### src/rtl/melody_sequencer_pkg.sv
// Shared definitions for the melody sequencer slice.
//   - FSM state encoding
//   - song table entry layout {note, dur} and its special codes
//   - helper to build a table entry
package melody_sequencer_pkg;

    localparam int NOTE_W  = 8;
    localparam int DUR_W   = 8;
    localparam int ENTRY_W = NOTE_W + DUR_W;

    localparam logic [NOTE_W-1:0] REST_CODE = 8'd0;
    localparam logic [DUR_W-1:0]  END_DUR   = 8'd0;

    typedef enum logic [2:0] {
        ST_IDLE,
        ST_FETCH,
        ST_LOAD,
        ST_NOTE,
        ST_GAP,
        ST_DONE
    } seq_state_e;

    typedef struct packed {
        logic [NOTE_W-1:0] note;
        logic [DUR_W-1:0]  dur;
    } song_entry_t;

    function automatic song_entry_t mk_entry(input logic [NOTE_W-1:0] note,
                                             input logic [DUR_W-1:0]  dur);
        song_entry_t e;
        e.note = note;
        e.dur  = dur;
        return e;
    endfunction

endpackage

### src/rtl/melody_sequencer_if.sv
// Control/status bundle between a player controller (master) and the
// melody sequencer (slave).
//   start, stop, loop_en        : controller -> sequencer
//   note_code, play             : sequencer -> tone generator / controller
//   busy, done, note_idx        : sequencer status
interface melody_sequencer_if
    import melody_sequencer_pkg::*;
#(
    parameter int ADDR_W = 4
);
    logic              start;
    logic              stop;
    logic              loop_en;
    logic [NOTE_W-1:0] note_code;
    logic              play;
    logic              busy;
    logic              done;
    logic [ADDR_W-1:0] note_idx;

    modport master (
        output start, stop, loop_en,
        input  note_code, play, busy, done, note_idx
    );

    modport slave (
        input  start, stop, loop_en,
        output note_code, play, busy, done, note_idx
    );

endinterface

### src/rtl/melody_rom.sv
// Song table, case-based, with a registered read port (data valid one cycle
// after the address changes). Unlisted addresses read as the end marker.
//   clk_i  : system clock
//   addr_i : table entry address
//   data_o : {note, dur}, registered
// SONG_SEL picks the table: 0 = demo song ending in an end marker,
// 1 = four-entry pattern with no end marker (relies on the table-end wrap).
module melody_rom
    import melody_sequencer_pkg::*;
#(
    parameter int ADDR_W   = 4,
    parameter int SONG_SEL = 0
) (
    input  logic              clk_i,
    input  logic [ADDR_W-1:0] addr_i,
    output song_entry_t       data_o
);

    song_entry_t entry_d;
    song_entry_t data_q;

    always_comb begin
        entry_d = mk_entry(REST_CODE, END_DUR);
        case (int'(addr_i))
            0: entry_d = mk_entry(8'd5, 8'd2);
            1: entry_d = mk_entry(REST_CODE, 8'd1);
            2: entry_d = mk_entry(8'd9, 8'd3);
            3: if (SONG_SEL == 1) entry_d = mk_entry(8'd7, 8'd1);
            default: ;
        endcase
    end

    always_ff @(posedge clk_i) begin
        data_q <= entry_d;
    end

    assign data_o = data_q;

endmodule

### src/rtl/melody_sequencer.sv
// Melody sequencer: walks the song table, holding each note (note_code/play)
// for dur timebase ticks and inserting a silent gap between notes.
//   clk_i   : system clock
//   reset_i : synchronous, active-high
//   bus     : slave side of melody_sequencer_if (start/stop/loop_en in,
//             note_code/play/busy/done/note_idx out, all registered)
//
// state    | meaning
// ---------+-----------------------------------------------------------
// ST_IDLE  | silent, waiting for start
// ST_FETCH | table address presented
// ST_LOAD  | table entry valid; end marker or latch note and duration
// ST_NOTE  | note sounding (or rest), counting duration ticks
// ST_GAP   | silent gap after a note, note_code held
// ST_DONE  | one-cycle done pulse, then idle
module melody_sequencer
    import melody_sequencer_pkg::*;
#(
    parameter int TICK_CYCLES = 500_000,
    parameter int SONG_LEN    = 16,
    parameter int ADDR_W      = 4,
    parameter int GAP_TICKS   = 1,
    parameter int SONG_SEL    = 0
) (
    input  logic                clk_i,
    input  logic                reset_i,
    melody_sequencer_if.slave   bus
);

    localparam int                PRESC_W   = (TICK_CYCLES > 1) ? $clog2(TICK_CYCLES) : 1;
    localparam logic [PRESC_W-1:0] PRESC_MAX = PRESC_W'(TICK_CYCLES - 1);
    localparam logic [ADDR_W-1:0]  LAST_ADDR = ADDR_W'(SONG_LEN - 1);
    localparam logic [7:0]         GAP_INIT  = 8'(GAP_TICKS);
    localparam bit                 HAS_GAP   = (GAP_TICKS > 0);

    seq_state_e        state_q;
    logic [ADDR_W-1:0] addr_q;
    logic [PRESC_W-1:0] presc_q;
    logic [DUR_W-1:0]  remain_q;
    logic [7:0]        gap_q;
    logic [NOTE_W-1:0] note_code_q;
    logic              play_q;
    logic              busy_q;
    logic              done_q;
    logic [ADDR_W-1:0] note_idx_q;

    song_entry_t rom_data;

    logic tick_wrap;
    logic note_end;
    logic gap_end;
    logic advance;
    logic song_end;

    melody_rom #(
        .ADDR_W   (ADDR_W),
        .SONG_SEL (SONG_SEL)
    ) u_rom (
        .clk_i  (clk_i),
        .addr_i (addr_q),
        .data_o (rom_data)
    );

    // advance: the timed part of an entry is over, move to the next address.
    // song_end: end marker seen, or advance off the last table entry.
    always_comb begin
        tick_wrap = (presc_q == PRESC_MAX);
        note_end  = (state_q == ST_NOTE) && tick_wrap && (remain_q == 8'd1);
        gap_end   = (state_q == ST_GAP) && tick_wrap && (gap_q == 8'd1);
        advance   = (note_end && !HAS_GAP) || gap_end;
        song_end  = ((state_q == ST_LOAD) && (rom_data.dur == END_DUR)) ||
                    (advance && (addr_q == LAST_ADDR));
    end

    always_ff @(posedge clk_i) begin
        if (reset_i) begin
            state_q     <= ST_IDLE;
            addr_q      <= '0;
            presc_q     <= '0;
            remain_q    <= '0;
            gap_q       <= '0;
            note_code_q <= REST_CODE;
            play_q      <= 1'b0;
            busy_q      <= 1'b0;
            done_q      <= 1'b0;
            note_idx_q  <= '0;
        end else begin
            done_q <= 1'b0;
            // Prescaler only runs while timing a note or gap; it is zero on
            // entry to either, so every phase starts on a fresh tick.
            if ((state_q == ST_NOTE) || (state_q == ST_GAP))
                presc_q <= tick_wrap ? '0 : presc_q + 1'b1;
            else
                presc_q <= '0;

            if ((state_q != ST_IDLE) && bus.stop) begin
                state_q     <= ST_IDLE;
                play_q      <= 1'b0;
                note_code_q <= REST_CODE;
                busy_q      <= 1'b0;
            end else if (song_end) begin
                play_q <= 1'b0;
                if (bus.loop_en) begin
                    addr_q  <= '0;
                    state_q <= ST_FETCH;
                end else begin
                    state_q     <= ST_DONE;
                    done_q      <= 1'b1;
                    note_code_q <= REST_CODE;
                end
            end else if (advance) begin
                addr_q  <= addr_q + ADDR_W'(1);
                play_q  <= 1'b0;
                state_q <= ST_FETCH;
            end else begin
                case (state_q)
                    ST_IDLE: begin
                        if (bus.start && !bus.stop) begin
                            addr_q  <= '0;
                            busy_q  <= 1'b1;
                            state_q <= ST_FETCH;
                        end
                    end
                    ST_FETCH: state_q <= ST_LOAD;
                    ST_LOAD: begin
                        note_code_q <= rom_data.note;
                        play_q      <= (rom_data.note != REST_CODE);
                        note_idx_q  <= addr_q;
                        remain_q    <= rom_data.dur;
                        state_q     <= ST_NOTE;
                    end
                    ST_NOTE: begin
                        if (tick_wrap) remain_q <= remain_q - 8'd1;
                        if (note_end) begin
                            play_q  <= 1'b0;
                            gap_q   <= GAP_INIT;
                            state_q <= ST_GAP;
                        end
                    end
                    ST_GAP: begin
                        if (tick_wrap) gap_q <= gap_q - 8'd1;
                    end
                    ST_DONE: begin
                        busy_q  <= 1'b0;
                        state_q <= ST_IDLE;
                    end
                    default: begin
                        busy_q  <= 1'b0;
                        state_q <= ST_IDLE;
                    end
                endcase
            end
        end
    end

    assign bus.note_code = note_code_q;
    assign bus.play      = play_q;
    assign bus.busy      = busy_q;
    assign bus.done      = done_q;
    assign bus.note_idx  = note_idx_q;

endmodule

### src/flat_wrapper.sv
// flat-port wrapper written by rule: the top's interface ports become plain ports
module melody_sequencer_flat import melody_sequencer_pkg::*;
#(
    parameter int TICK_CYCLES = 500_000,
    parameter int SONG_LEN    = 16,
    parameter int ADDR_W      = 4,
    parameter int GAP_TICKS   = 1,
    parameter int SONG_SEL    = 0
)
  (clk_i, reset_i, bus_start, bus_stop, bus_loop_en, bus_note_code, bus_play, bus_busy, bus_done, bus_note_idx);
  melody_sequencer_if #(.ADDR_W(ADDR_W)) bus_i ();
  input  logic clk_i;
  input  logic reset_i;
  input wire logic [$bits(bus_i.start)-1:0] bus_start;
  input wire logic [$bits(bus_i.stop)-1:0] bus_stop;
  input wire logic [$bits(bus_i.loop_en)-1:0] bus_loop_en;
  output wire logic [$bits(bus_i.note_code)-1:0] bus_note_code;
  output wire logic [$bits(bus_i.play)-1:0] bus_play;
  output wire logic [$bits(bus_i.busy)-1:0] bus_busy;
  output wire logic [$bits(bus_i.done)-1:0] bus_done;
  output wire logic [$bits(bus_i.note_idx)-1:0] bus_note_idx;
  assign bus_i.start = bus_start;
  assign bus_i.stop = bus_stop;
  assign bus_i.loop_en = bus_loop_en;
  assign bus_note_code = bus_i.note_code;
  assign bus_play = bus_i.play;
  assign bus_busy = bus_i.busy;
  assign bus_done = bus_i.done;
  assign bus_note_idx = bus_i.note_idx;
  melody_sequencer #(.TICK_CYCLES(TICK_CYCLES), .SONG_LEN(SONG_LEN), .ADDR_W(ADDR_W), .GAP_TICKS(GAP_TICKS), .SONG_SEL(SONG_SEL)) u_core (.clk_i(clk_i), .reset_i(reset_i), .bus(bus_i));
endmodule
### config.mk
export PLATFORM = asap7
export DESIGN_NAME = melody_sequencer_flat
export DESIGN_NICKNAME = d
export VERILOG_FILES = /design/src/rtl/melody_sequencer_pkg.sv /design/src/rtl/melody_sequencer_if.sv /design/src/rtl/melody_rom.sv /design/src/rtl/melody_sequencer.sv /design/src/flat_wrapper.sv
export SDC_FILE = /design/constraint.sdc
export NUM_CORES = 1
export LEC_CHECK = 0
export ABC_CLOCK_PERIOD_IN_PS = 670
export BUFFER_PORTS_ARGS = -buffer_cell BUFx4_ASAP7_75t_R
export CORE_MARGIN = 1
export CORE_UTILIZATION = 44
export CORNER = WC
export DETAILED_ROUTE_END_ITERATION = 6
export SYNTH_ARGS = -nofsm -noshare
export SYNTH_HDL_FRONTEND = slang
export SYNTH_SLANG_ARGS = --single-unit
### constraint.sdc
# times in ps, capacitances in fF
create_clock -name clk_i -period 670 [get_ports clk_i]
set_clock_uncertainty 15 [all_clocks]
set_input_delay 100.5 -clock clk_i [delete_from_list [all_inputs] [get_ports clk_i]]
set_output_delay 100.5 -clock clk_i [all_outputs]
set_load 1 [all_outputs]
Word-level counts from Yosys, hierarchy flattened
Index checks and enable logic that the tools add are counted.
Widths: inputs -> output; s select.

word-level totals
  logic and storage cells = 101
  register bits after elaboration = 73
  bits of input ports = 5
  output and inout bits = 15

operators by class
  muxes and demuxes = 26
  eq/ne operators = 20
  add/sub/neg operators = 4
  bitwise gates (word level) = 5
  reduce and logical (&&, ||, !) cells = 34

operator list
  operator               count
  $mux 8                 7
  $pmux 12 s3            1
  $pmux 8 s2             2
  $mux 4                 5
  $add 19x1->19 const B  1
  $eq 19x19->1 const B   1
  $eq 8x1->1 const B     2
  $sub 8x1->8 const B    2
  $mux 3                 5
  $pmux 3 s5             1
  $reduce_and 4->1       3
  $reduce_bool 3->1      3
  $logic_and 1x1->1      8
  $logic_not 8->1        1
  $ne 2x1->1 const B     4
  $ne 4x1->1 const B     2
  $reduce_bool 8->1      1
  $reduce_or 4->1        2
  $eq 3x2->1 const B     2
  $ne 2x2->1 const B     3
  $reduce_and 3->1       2
  $reduce_and 6->1       1
  $reduce_bool 2->1      3
  $reduce_or 3->1        2
  17 further kinds       25

Depth between registers and ports, before layout
Gate-level depths: netlist of the first run.

  word-level depth = 7
  mapped depth = 9
  gate-level depth less buffers = 7

By module
From an unflattened synthesis of the first run, not the netlist that was laid out.

second synthesis, totals
  cells, all modules = 395
  area total of the unflattened synthesis = 49.397 µm²

modules (own cells, without submodules)
  module            cells an instance  area an instance (µm²)  instances  seq. area each (µm²)
  melody_sequencer  368                46.204                  1          16.621
  melody_rom        27                 3.193                   1          1.166

Worst setup path after synthesis of the first run
Ideal clock, no wire load.

  path kind = register to register
  start = register u_core.presc_q[0]
  end = register u_core.presc_q[16]
  stages on the path, launching flop included = 8
  path slack = 63.2 ps
  path buffers = 0
  data required time = 626.8 ps
  period minus slack after synthesis = 606.8 ps
  arrival = 563.6 ps
  setup time = 28.2 ps
  path through = DFFHQNx1 -> OR5x1 -> OR5x1 -> OR5x1 -> OR2x2 -> OR3x1 -> XOR2x2 -> AND2x2

between the ends
  cells in the longest elaborated chain, start to end = 2
  elaborated cells on any way between the ends = 3
  classes of those cells = add/sub: 1; eq/ne: 1; reduce/logical: 1

RTL lines
  element                                                RTL line                text
  start: declaration                                     melody_sequencer.sv:38  logic [PRESC_W-1:0] presc_q;
  start signal: assignment                               melody_sequencer.sv:92  presc_q <= tick_wrap ? '0 : presc_q + 1'b1;
  branches (longest 2 deep; another with $add 19x1->19)  -

Several ways; the timed one is not identified.
A chain may end at the register's enable or synchronous reset.

Worst setup path in the final report of the first run
Ends and elaborated chain as after synthesis.

==> Implementation_results.wiki, run 1 <==
{| class="wikitable"
! Metric !! Value
|-
| Least-Margin Pin Slew || 188 ps
|-
| Setup slack of the critical path after layout || 47.6 ps
|-
| Worst Path Max Fanout || 6
|-
| Hold Buf Count CTS || 0
|-
| Path type of the worst min-delay path || in -> reg
|-
| Leakage Power || 620 nW
|-
| Vertical die dimension || 11.8 um
|-
| Avg Vias per Cell || 6.50
|-
| Count of buffers from port buffering || 14
|-
| Outcome || complete, no violations
|-
| Maximum number of pins on one net before global-route repair || 20
|-
| Deepest level of the CTS H-tree || 2
|-
| Die outline area || 138 um2
|-
| Worst Setup Start Kind || flip-flop
|-
| Number of hold violations in the final report || 0
|-
| Clock tree root buffer cell || BUFx2_ASAP7_75t_R
|-
| Post-detail-place hpwl || 505 um
|-
| Seq/Total Area, Yosys || 38.9%
|-
| Setup total negative slack || 0 ps
|-
| Layout Area Growth over Synthesis || 7.34%
|-
| Clock transition at path regs || 85 ps
|-
| Die W || 11.8 um
|-
| Iteration-0 DRC count of the detailed router || 67
|-
| Via count || 2685
|-
| Via count of the first global-routing pass || 2475
|-
| Weighted congestion reported at the end of routability-driven placement || 0.541
|-
| Post-synthesis cell type count || 29
|-
| Post-synthesis average cell area || 0.124 um2
|-
| Adder-cell share of the synthesized area || 0%
|-
| Switching part of the total || 33.0%
|-
| Setup repair after global routing missed its margin || false
|-
| Post-synthesis instance area || 41.9 um2
|-
| Core ar. || 91.9 um2
|-
| Required time of the critical path || 728 ps
|-
| Complex-gate fraction of the synthesized area || 18.5%
|-
| Synth Warn # || 1
|-
| Cell internal power dissipation || 135 uW
|-
| Total iterations of the first detailed-routing run || 3
|-
| Worst relative slew slack || 41.2%
|-
| Number of antenna repair diodes || 0
|-
| Setup Fix Bufs, Post-CTS || 0
|-
| Maxcap violations || 0
|-
| # rows || 35
|-
| Endpoint arrival time on the critical path || 681 ps
|-
| Post-layout net count || 347
|-
| Sum of overflow across all layers after global routing || 0
|-
| Total setup violations reported at the end of the flow || 0
|-
| Number of antenna-violating nets in the routed design || 0
|-
| Setup CP Type || reg -> reg
|-
| Clock period minus worst slack || 622 ps
|-
| Post-route standard cell area excluding fillers || 45.0 um2
|-
| Area after detailed placement || 44.1 um2
|-
| Starting density of the core || 45.7%
|-
| Max clock buf depth || 2
|-
| Clock sink total || 56
|-
| Post-synthesis register bit count || 56
|-
| Instance count of the mapped netlist || 337
|-
| Layout cell share with drive strength beyond 1 || 29.2%
|-
| Num CTS Buffers || 5
|-
| Portion of the clock cycle consumed by the worst path in the final layout || 92.9%
|-
| CTS tree || done
|-
| Detailed-route wire length per cell || 1.65 um
|-
| Wire length of the first global-routing pass || 1.13 mm
|-
| Capturing element type of the critical path || flip-flop
|-
| Number of resized instances in the post-cts repair step || 0
|-
| Final Slew Violations || 0
|-
| Main combinational cell family by area after synthesis || simple AND/OR/NAND/NOR gates
|-
| Count of boundary I/O pins || 20
|-
| Dpl ws || 64.3 ps
|-
| Comb pwr share || 32.9%
|-
| Largest vdd supply drop || 0.00127 V
|-
| Routed Wire Length || 681 um
|-
| Remaining design rule violation count || 0
|-
| Pwr per Cell Area || 4490 mW/mm2
|-
| Fraction of the mapped netlist area in simple logic gates || 29.8%
|-
| Peak clock frequency supported by timing || 1610 MHz
|-
| Synthesized-area fraction occupied by xor and xnor cells || 4.24%
|-
| Fraction of power consumed by sequential logic || 49.1%
|-
| Fraction of power consumed by the clock network || 18.0%
|-
| Aggregate global-route resource usage || 6.21%
|-
| Switch Pwr || 66.7 uW
|-
| Clock latency on the worst-skew pair || 93 ps
|}
## cell families after synthesis
| kind of cell | after synthesis |
|---|---|
| other | 1 |
| flip-flops | 56 |
| buffers and inverters | 63 |
| AND/OR/NAND/NOR | 136 |
| AO/OA/AOI/OAI | 70 |
| XOR/XNOR | 11 |
## routing by layer
| metal | share of wire (%) | routed length [um] | GRT usage [%] |
|---|---|---|---|
| M3 | 49 | 332 | 12.3 |
| M4 | 5.0 | 34 | 1.75 |
| M5 | 2.3 | 16 | 1.39 |
| M6 | 0 | 0 | 0 |
| M7 | 0 | 0 | 0 |
| M2 | 44 | 298 | 14.7 |
## flip-flops by register name, summed over array words and instances (netlist names)
name / count
u_core.addr_q: 4
u_core.bus.busy: 1
u_core.bus.done: 1
u_core.bus.note_code: 3
u_core.bus.note_idx: 4
u_core.bus.play: 1
u_core.gap_q: 8
u_core.presc_q: 19
u_core.remain_q: 8
u_core.state_q: 3
u_core.u_rom.data_o: 4
## worst max-delay path, cell delays in order (launching register included)
cell,delay (ps)
DFFHQNx1_ASAP7_75t_R,119
OR5x1_ASAP7_75t_R,78
OR5x1_ASAP7_75t_R,97
OR5x1_ASAP7_75t_R,91
OR2x2_ASAP7_75t_R,56
OR3x1_ASAP7_75t_R,62
XOR2x2_ASAP7_75t_R,56
AND2x2_ASAP7_75t_R,28
## per-stage QoR
stage          power [mW]  std cells  util (%)  hold WS, ps
2_1_floorplan       0.161        341         -         78.8
3_3_place_gp        0.169        405      48.0         84.2
3_5_place_dp        0.169        405      48.0         82.8
4_1_cts             0.203        413      49.0         10.6
5_1_grt             0.209        413      49.0         6.37
6_report            0.202        413      49.0         10.7
## cell usage after synthesis (all sizes together)
cell | count | share of area, %
TIELO | 1 | 0.10
OR4 | 3 | 0.73
NOR2 | 15 | 3.1
DFFHQN | 56 | 39
AOI22 | 1 | 0.35
OAI22 | 3 | 1.0
XNOR2 | 3 | 1.2
OA211 | 9 | 2.5
BUF | 26 | 4.5
NAND2 | 23 | 4.8
OA21 | 20 | 4.9
AOI221 | 1 | 0.49
OR2 | 9 | 1.9
OAI21 | 10 | 2.8
OR5 | 6 | 1.7
AND2 | 24 | 5.1
AND5 | 5 | 1.4
AND4 | 8 | 1.9
AO32 | 2 | 0.56
AND3 | 31 | 6.5
XOR2 | 8 | 3.1
INV | 37 | 3.9
AOI211 | 2 | 0.83
OR3 | 11 | 2.3
NAND3 | 1 | 0.38
AOI21 | 7 | 1.9
AO21 | 15 | 3.1
## cells in the final DEF (no fill, tap or decap), types with 10 or more instances in the layout
master / n
BUFx2_ASAP7_75t_R: 11
AND2x2_ASAP7_75t_R: 23
OA21x2_ASAP7_75t_R: 20
BUFx4_ASAP7_75t_R: 14
AND3x1_ASAP7_75t_R: 31
AO21x1_ASAP7_75t_R: 15
OAI21x1_ASAP7_75t_R: 10
NOR2x1_ASAP7_75t_R: 15
DFFHQNx1_ASAP7_75t_R: 56
NAND2x1_ASAP7_75t_R: 23
OR3x1_ASAP7_75t_R: 11
INVx1_ASAP7_75t_R: 37
## power by group through the flow
stage / combinational, mW / clock, mW / sequential [mW]
after floorplan: 0.0625 / 0 / 0.0988
after global placement: 0.0662 / 0 / 0.103
after detailed placement: 0.0666 / 0 / 0.103
after CTS: 0.0668 / 0.0370 / 0.0993
after global routing: 0.0698 / 0.0395 / 0.100
final: 0.0664 / 0.0363 / 0.0993
## worst paths after layout
path,slack (ps),depth (start not counted),from,end
max,48,7,u_core.presc_q[0]$_SDFF_PP0_,u_core.presc_q[16]$_SDFF_PP0_
min,11,2,reset_i,u_core.gap_q[2]$_SDFFE_PP0P_
max reg2reg,48,7,u_core.presc_q[0]$_SDFF_PP0_,u_core.presc_q[16]$_SDFF_PP0_
min reg2reg,83,2,u_core.presc_q[4]$_SDFF_PP0_,u_core.presc_q[4]$_SDFF_PP0_
## layout make-up
| type | instances | area (um2) |
|---|---|---|
| Inverter | 37 | 1.62 |
| Tie cell | 5 | 0.219 |
| Fill cell | 487 | 46.8 |
| Tap cell | 70 | 2.04 |
| Multi-Input combinational cell | 217 | 22.0 |
| Sequential cell | 56 | 16.3 |
| Clock inverter | 3 | 0.525 |
| Timing Repair Buffer | 20 | 1.87 |
| Clock buffer | 5 | 0.365 |
Note: power is estimated with default switching activity, not from simulation.
==> run 2, diff against run 1 <==
--- a/config.mk
+++ b/config.mk
@@ -5,7 +5,7 @@
 export SDC_FILE = /design/constraint.sdc
 export NUM_CORES = 1
 export LEC_CHECK = 0
-export ABC_CLOCK_PERIOD_IN_PS = 670
+export ABC_CLOCK_PERIOD_IN_PS = 750
 export BUFFER_PORTS_ARGS = -buffer_cell BUFx4_ASAP7_75t_R
 export CORE_MARGIN = 1
 export CORE_UTILIZATION = 44
==> constraint.sdc (replaced) <==
# times in ps, capacitances in fF
create_clock -name clk_i -period 750 [get_ports clk_i]
set_clock_uncertainty 15 [all_clocks]
set_input_delay 112.5 -clock clk_i [delete_from_list [all_inputs] [get_ports clk_i]]
set_output_delay 112.5 -clock clk_i [all_outputs]
set_load 1 [all_outputs]
==> run 2 against run 1 <==
  * Final cell count is 0.97% lower
  * Combinational power decreased by 11%
  * Clock power down 5.5%
  * Design area is 0.49% lower
  * Sequential power is 11% lower
  * Non-clock buffer count down 4
  * Sequential share of layout area increased by 0.18 points
  * Clock-buffer cell count is 2 higher
  * Critical path depth unchanged
  * Wire length fell by 2.2%
  * Worst hold slack improved by 20 ps
==> Implementation_results.wiki, run 2 (synthesis results as in run 1) <==
{| class="wikitable"
! Metric !! Value
|-
| Outcome || complete, no violations
|-
| Max FFs per register || 19
|-
| Peak clock frequency supported by timing || 1550 MHz
|-
| Portion of the clock cycle consumed by the worst path in the final layout || 86.3%
|-
| Number of antenna-violating nets in the routed design || 0
|-
| CTS tree || done
|-
| Dpl ws || 121 ps
|-
| Via count || 2686
|-
| Setup CP Type || reg -> reg
|-
| Layout Area Growth over Synthesis || 6.82%
|-
| Sum of overflow across all layers after global routing || 0
|-
| Maxcap violations || 0
|-
| Hold Buf Count CTS || 0
|-
| Fraction of power consumed by sequential logic || 48.8%
|-
| Total setup violations reported at the end of the flow || 0
|-
| Routed Wire Length || 666 um
|-
| Detailed-route wire length per cell || 1.63 um
|-
| Clock tree root buffer cell || BUFx2_ASAP7_75t_R
|-
| Cell internal power dissipation || 123 uW
|-
| Layout cell share with drive strength beyond 1 || 28.3%
|-
| Remaining design rule violation count || 0
|-
| Die outline area || 138 um2
|-
| Via count of the first global-routing pass || 2474
|-
| Post-detail-place hpwl || 485 um
|-
| Top library cells by usage in the layout, fill and taps aside || 56 x DFFHQNx1_ASAP7_75t_R, 37 x INVx1_ASAP7_75t_R, 31 x AND3x1_ASAP7_75t_R
|-
| Number of hold violations in the final report || 0
|-
| Least-Margin Pin Slew || 170 ps
|-
| Capturing element type of the critical path || flip-flop
|-
| Path type of the worst min-delay path || in -> reg
|-
| Filler-free cell count of the finished design || 409
|-
| Clock transition at path regs || 84 ps
|-
| Maximum number of pins on one net before global-route repair || 19
|-
| Setup total negative slack || 0 ps
|-
| Pwr Total || 182 uW
|-
| Endpoint arrival time on the critical path || 702 ps
|-
| Most common cell after layout, fill and taps aside || DFFHQNx1_ASAP7_75t_R
|-
| Leakage Power || 616 nW
|-
| Number of resized instances in the post-cts repair step || 0
|-
| Wire length of the first global-routing pass || 1.10 mm
|-
| Clock sink total || 56
|-
| Max clock buf depth || 2
|-
| Hold Worst Slack || 31.1 ps
|-
| Clock period minus worst slack || 647 ps
|-
| # rows || 35
|-
| Worst Setup Start Kind || flip-flop
|-
| Setup repair after global routing missed its margin || false
|-
| Util after Layout || 48.8%
|-
| Die W || 11.8 um
|-
| Area after detailed placement || 43.8 um2
|-
| Aggregate global-route resource usage || 6.01%
|-
| Vertical die dimension || 11.8 um
|-
| Leading registers by flop count || u_core.presc_q (19), u_core.gap_q (8), u_core.remain_q (8)
|-
| Total placed cells including tap cells || 401
|-
| Post-route standard cell area excluding fillers || 44.8 um2
|-
| Iteration-0 DRC count of the detailed router || 73
|-
| Avg Vias per Cell || 6.57
|-
| Slack of the worst reg-to-reg path || 103 ps
|-
| Final Slew Violations || 0
|-
| Core ar. || 91.9 um2
|-
| Starting density of the core || 45.7%
|-
| Post-layout net count || 343
|-
| Setup Fix Bufs, Post-CTS || 0
|-
| Setup slack of the critical path after layout || 103 ps
|-
| Comb pwr share || 32.4%
|-
| Weighted congestion reported at the end of routability-driven placement || 0.534
|-
| Pwr per Cell Area || 4060 mW/mm2
|-
| Count of boundary I/O pins || 20
|-
| Total iterations of the first detailed-routing run || 4
|-
| Worst Path Max Fanout || 6
|-
| Num CTS Buffers || 5
|-
| Deepest level of the CTS H-tree || 2
|-
| Required time of the critical path || 805 ps
|-
| Largest vdd supply drop || 0.00104 V
|-
| Fraction of power consumed by the clock network || 18.8%
|-
| Switching part of the total || 31.9%
|-
| Worst relative slew slack || 47.0%
|-
| Count of buffers from port buffering || 14
|-
| Clock latency on the worst-skew pair || 92 ps
|-
| Register with the most flip-flops || u_core.presc_q
|-
| Switch Pwr || 58.1 uW
|-
| Number of antenna repair diodes || 0
|}
==> run 2: cell count changes in the layout (fill, tap and decap cells not counted) <==
cell,before,now
BUFx10_ASAP7_75t_R,0,1
INVx5_ASAP7_75t_R,2,0
BUFx2_ASAP7_75t_R,11,8
==> run 2: worst paths after layout <==
check,from,endpoint,cells after the start
setup / recovery,u_core.presc_q[0]$_SDFF_PP0_,u_core.presc_q[16]$_SDFF_PP0_,7
hold / removal,reset_i,u_core.gap_q[2]$_SDFFE_PP0P_,2
setup reg to reg,u_core.presc_q[0]$_SDFF_PP0_,u_core.presc_q[16]$_SDFF_PP0_,7
hold reg to reg,u_core.presc_q[4]$_SDFF_PP0_,u_core.presc_q[4]$_SDFF_PP0_,2
==> run 2: layout make-up <==
class                   count  area [um2]
multi-input cells         217        22.0
tie cells                   5       0.219
fillers                   491        47.1
flip-flops and latches     56        16.3
inverters                  37        1.62
clock buffers               7       0.642
clock inverters             1       0.321
well taps                  70        2.04
repair buffers             16        1.57
==> run 2: metal layers <==
layer  part of all wire, %  wire length, um  GRT usage, %
M2                      44              296          14.0
M3                      48              323          12.3
M4                     4.7               31          1.72
M5                     2.1               14          1.18
M6                       0                0             0
M7                       0                0             0
==> run 2: critical path, stage by stage (launching register included) <==
cell and delay [ps]:
DFFHQNx1_ASAP7_75t_R 120, OR5x1_ASAP7_75t_R 97, OR5x1_ASAP7_75t_R 100, OR5x1_ASAP7_75t_R 91, OR2x2_ASAP7_75t_R 56, OR3x1_ASAP7_75t_R 62, XOR2x2_ASAP7_75t_R 56, AND2x2_ASAP7_75t_R 28
==> run 2: power by group through the flow <==
| stage | Sequential [mW] | Combinational [mW] | Clock [mW] |
|---|---|---|---|
| after floorplan | 0.0882 | 0.0559 | 0 |
| after global placement | 0.0918 | 0.0587 | 0 |
| after detailed placement | 0.0917 | 0.0588 | 0 |
| after CTS | 0.0887 | 0.0590 | 0.0349 |
| after global routing | 0.0894 | 0.0622 | 0.0370 |
| final | 0.0888 | 0.0589 | 0.0343 |
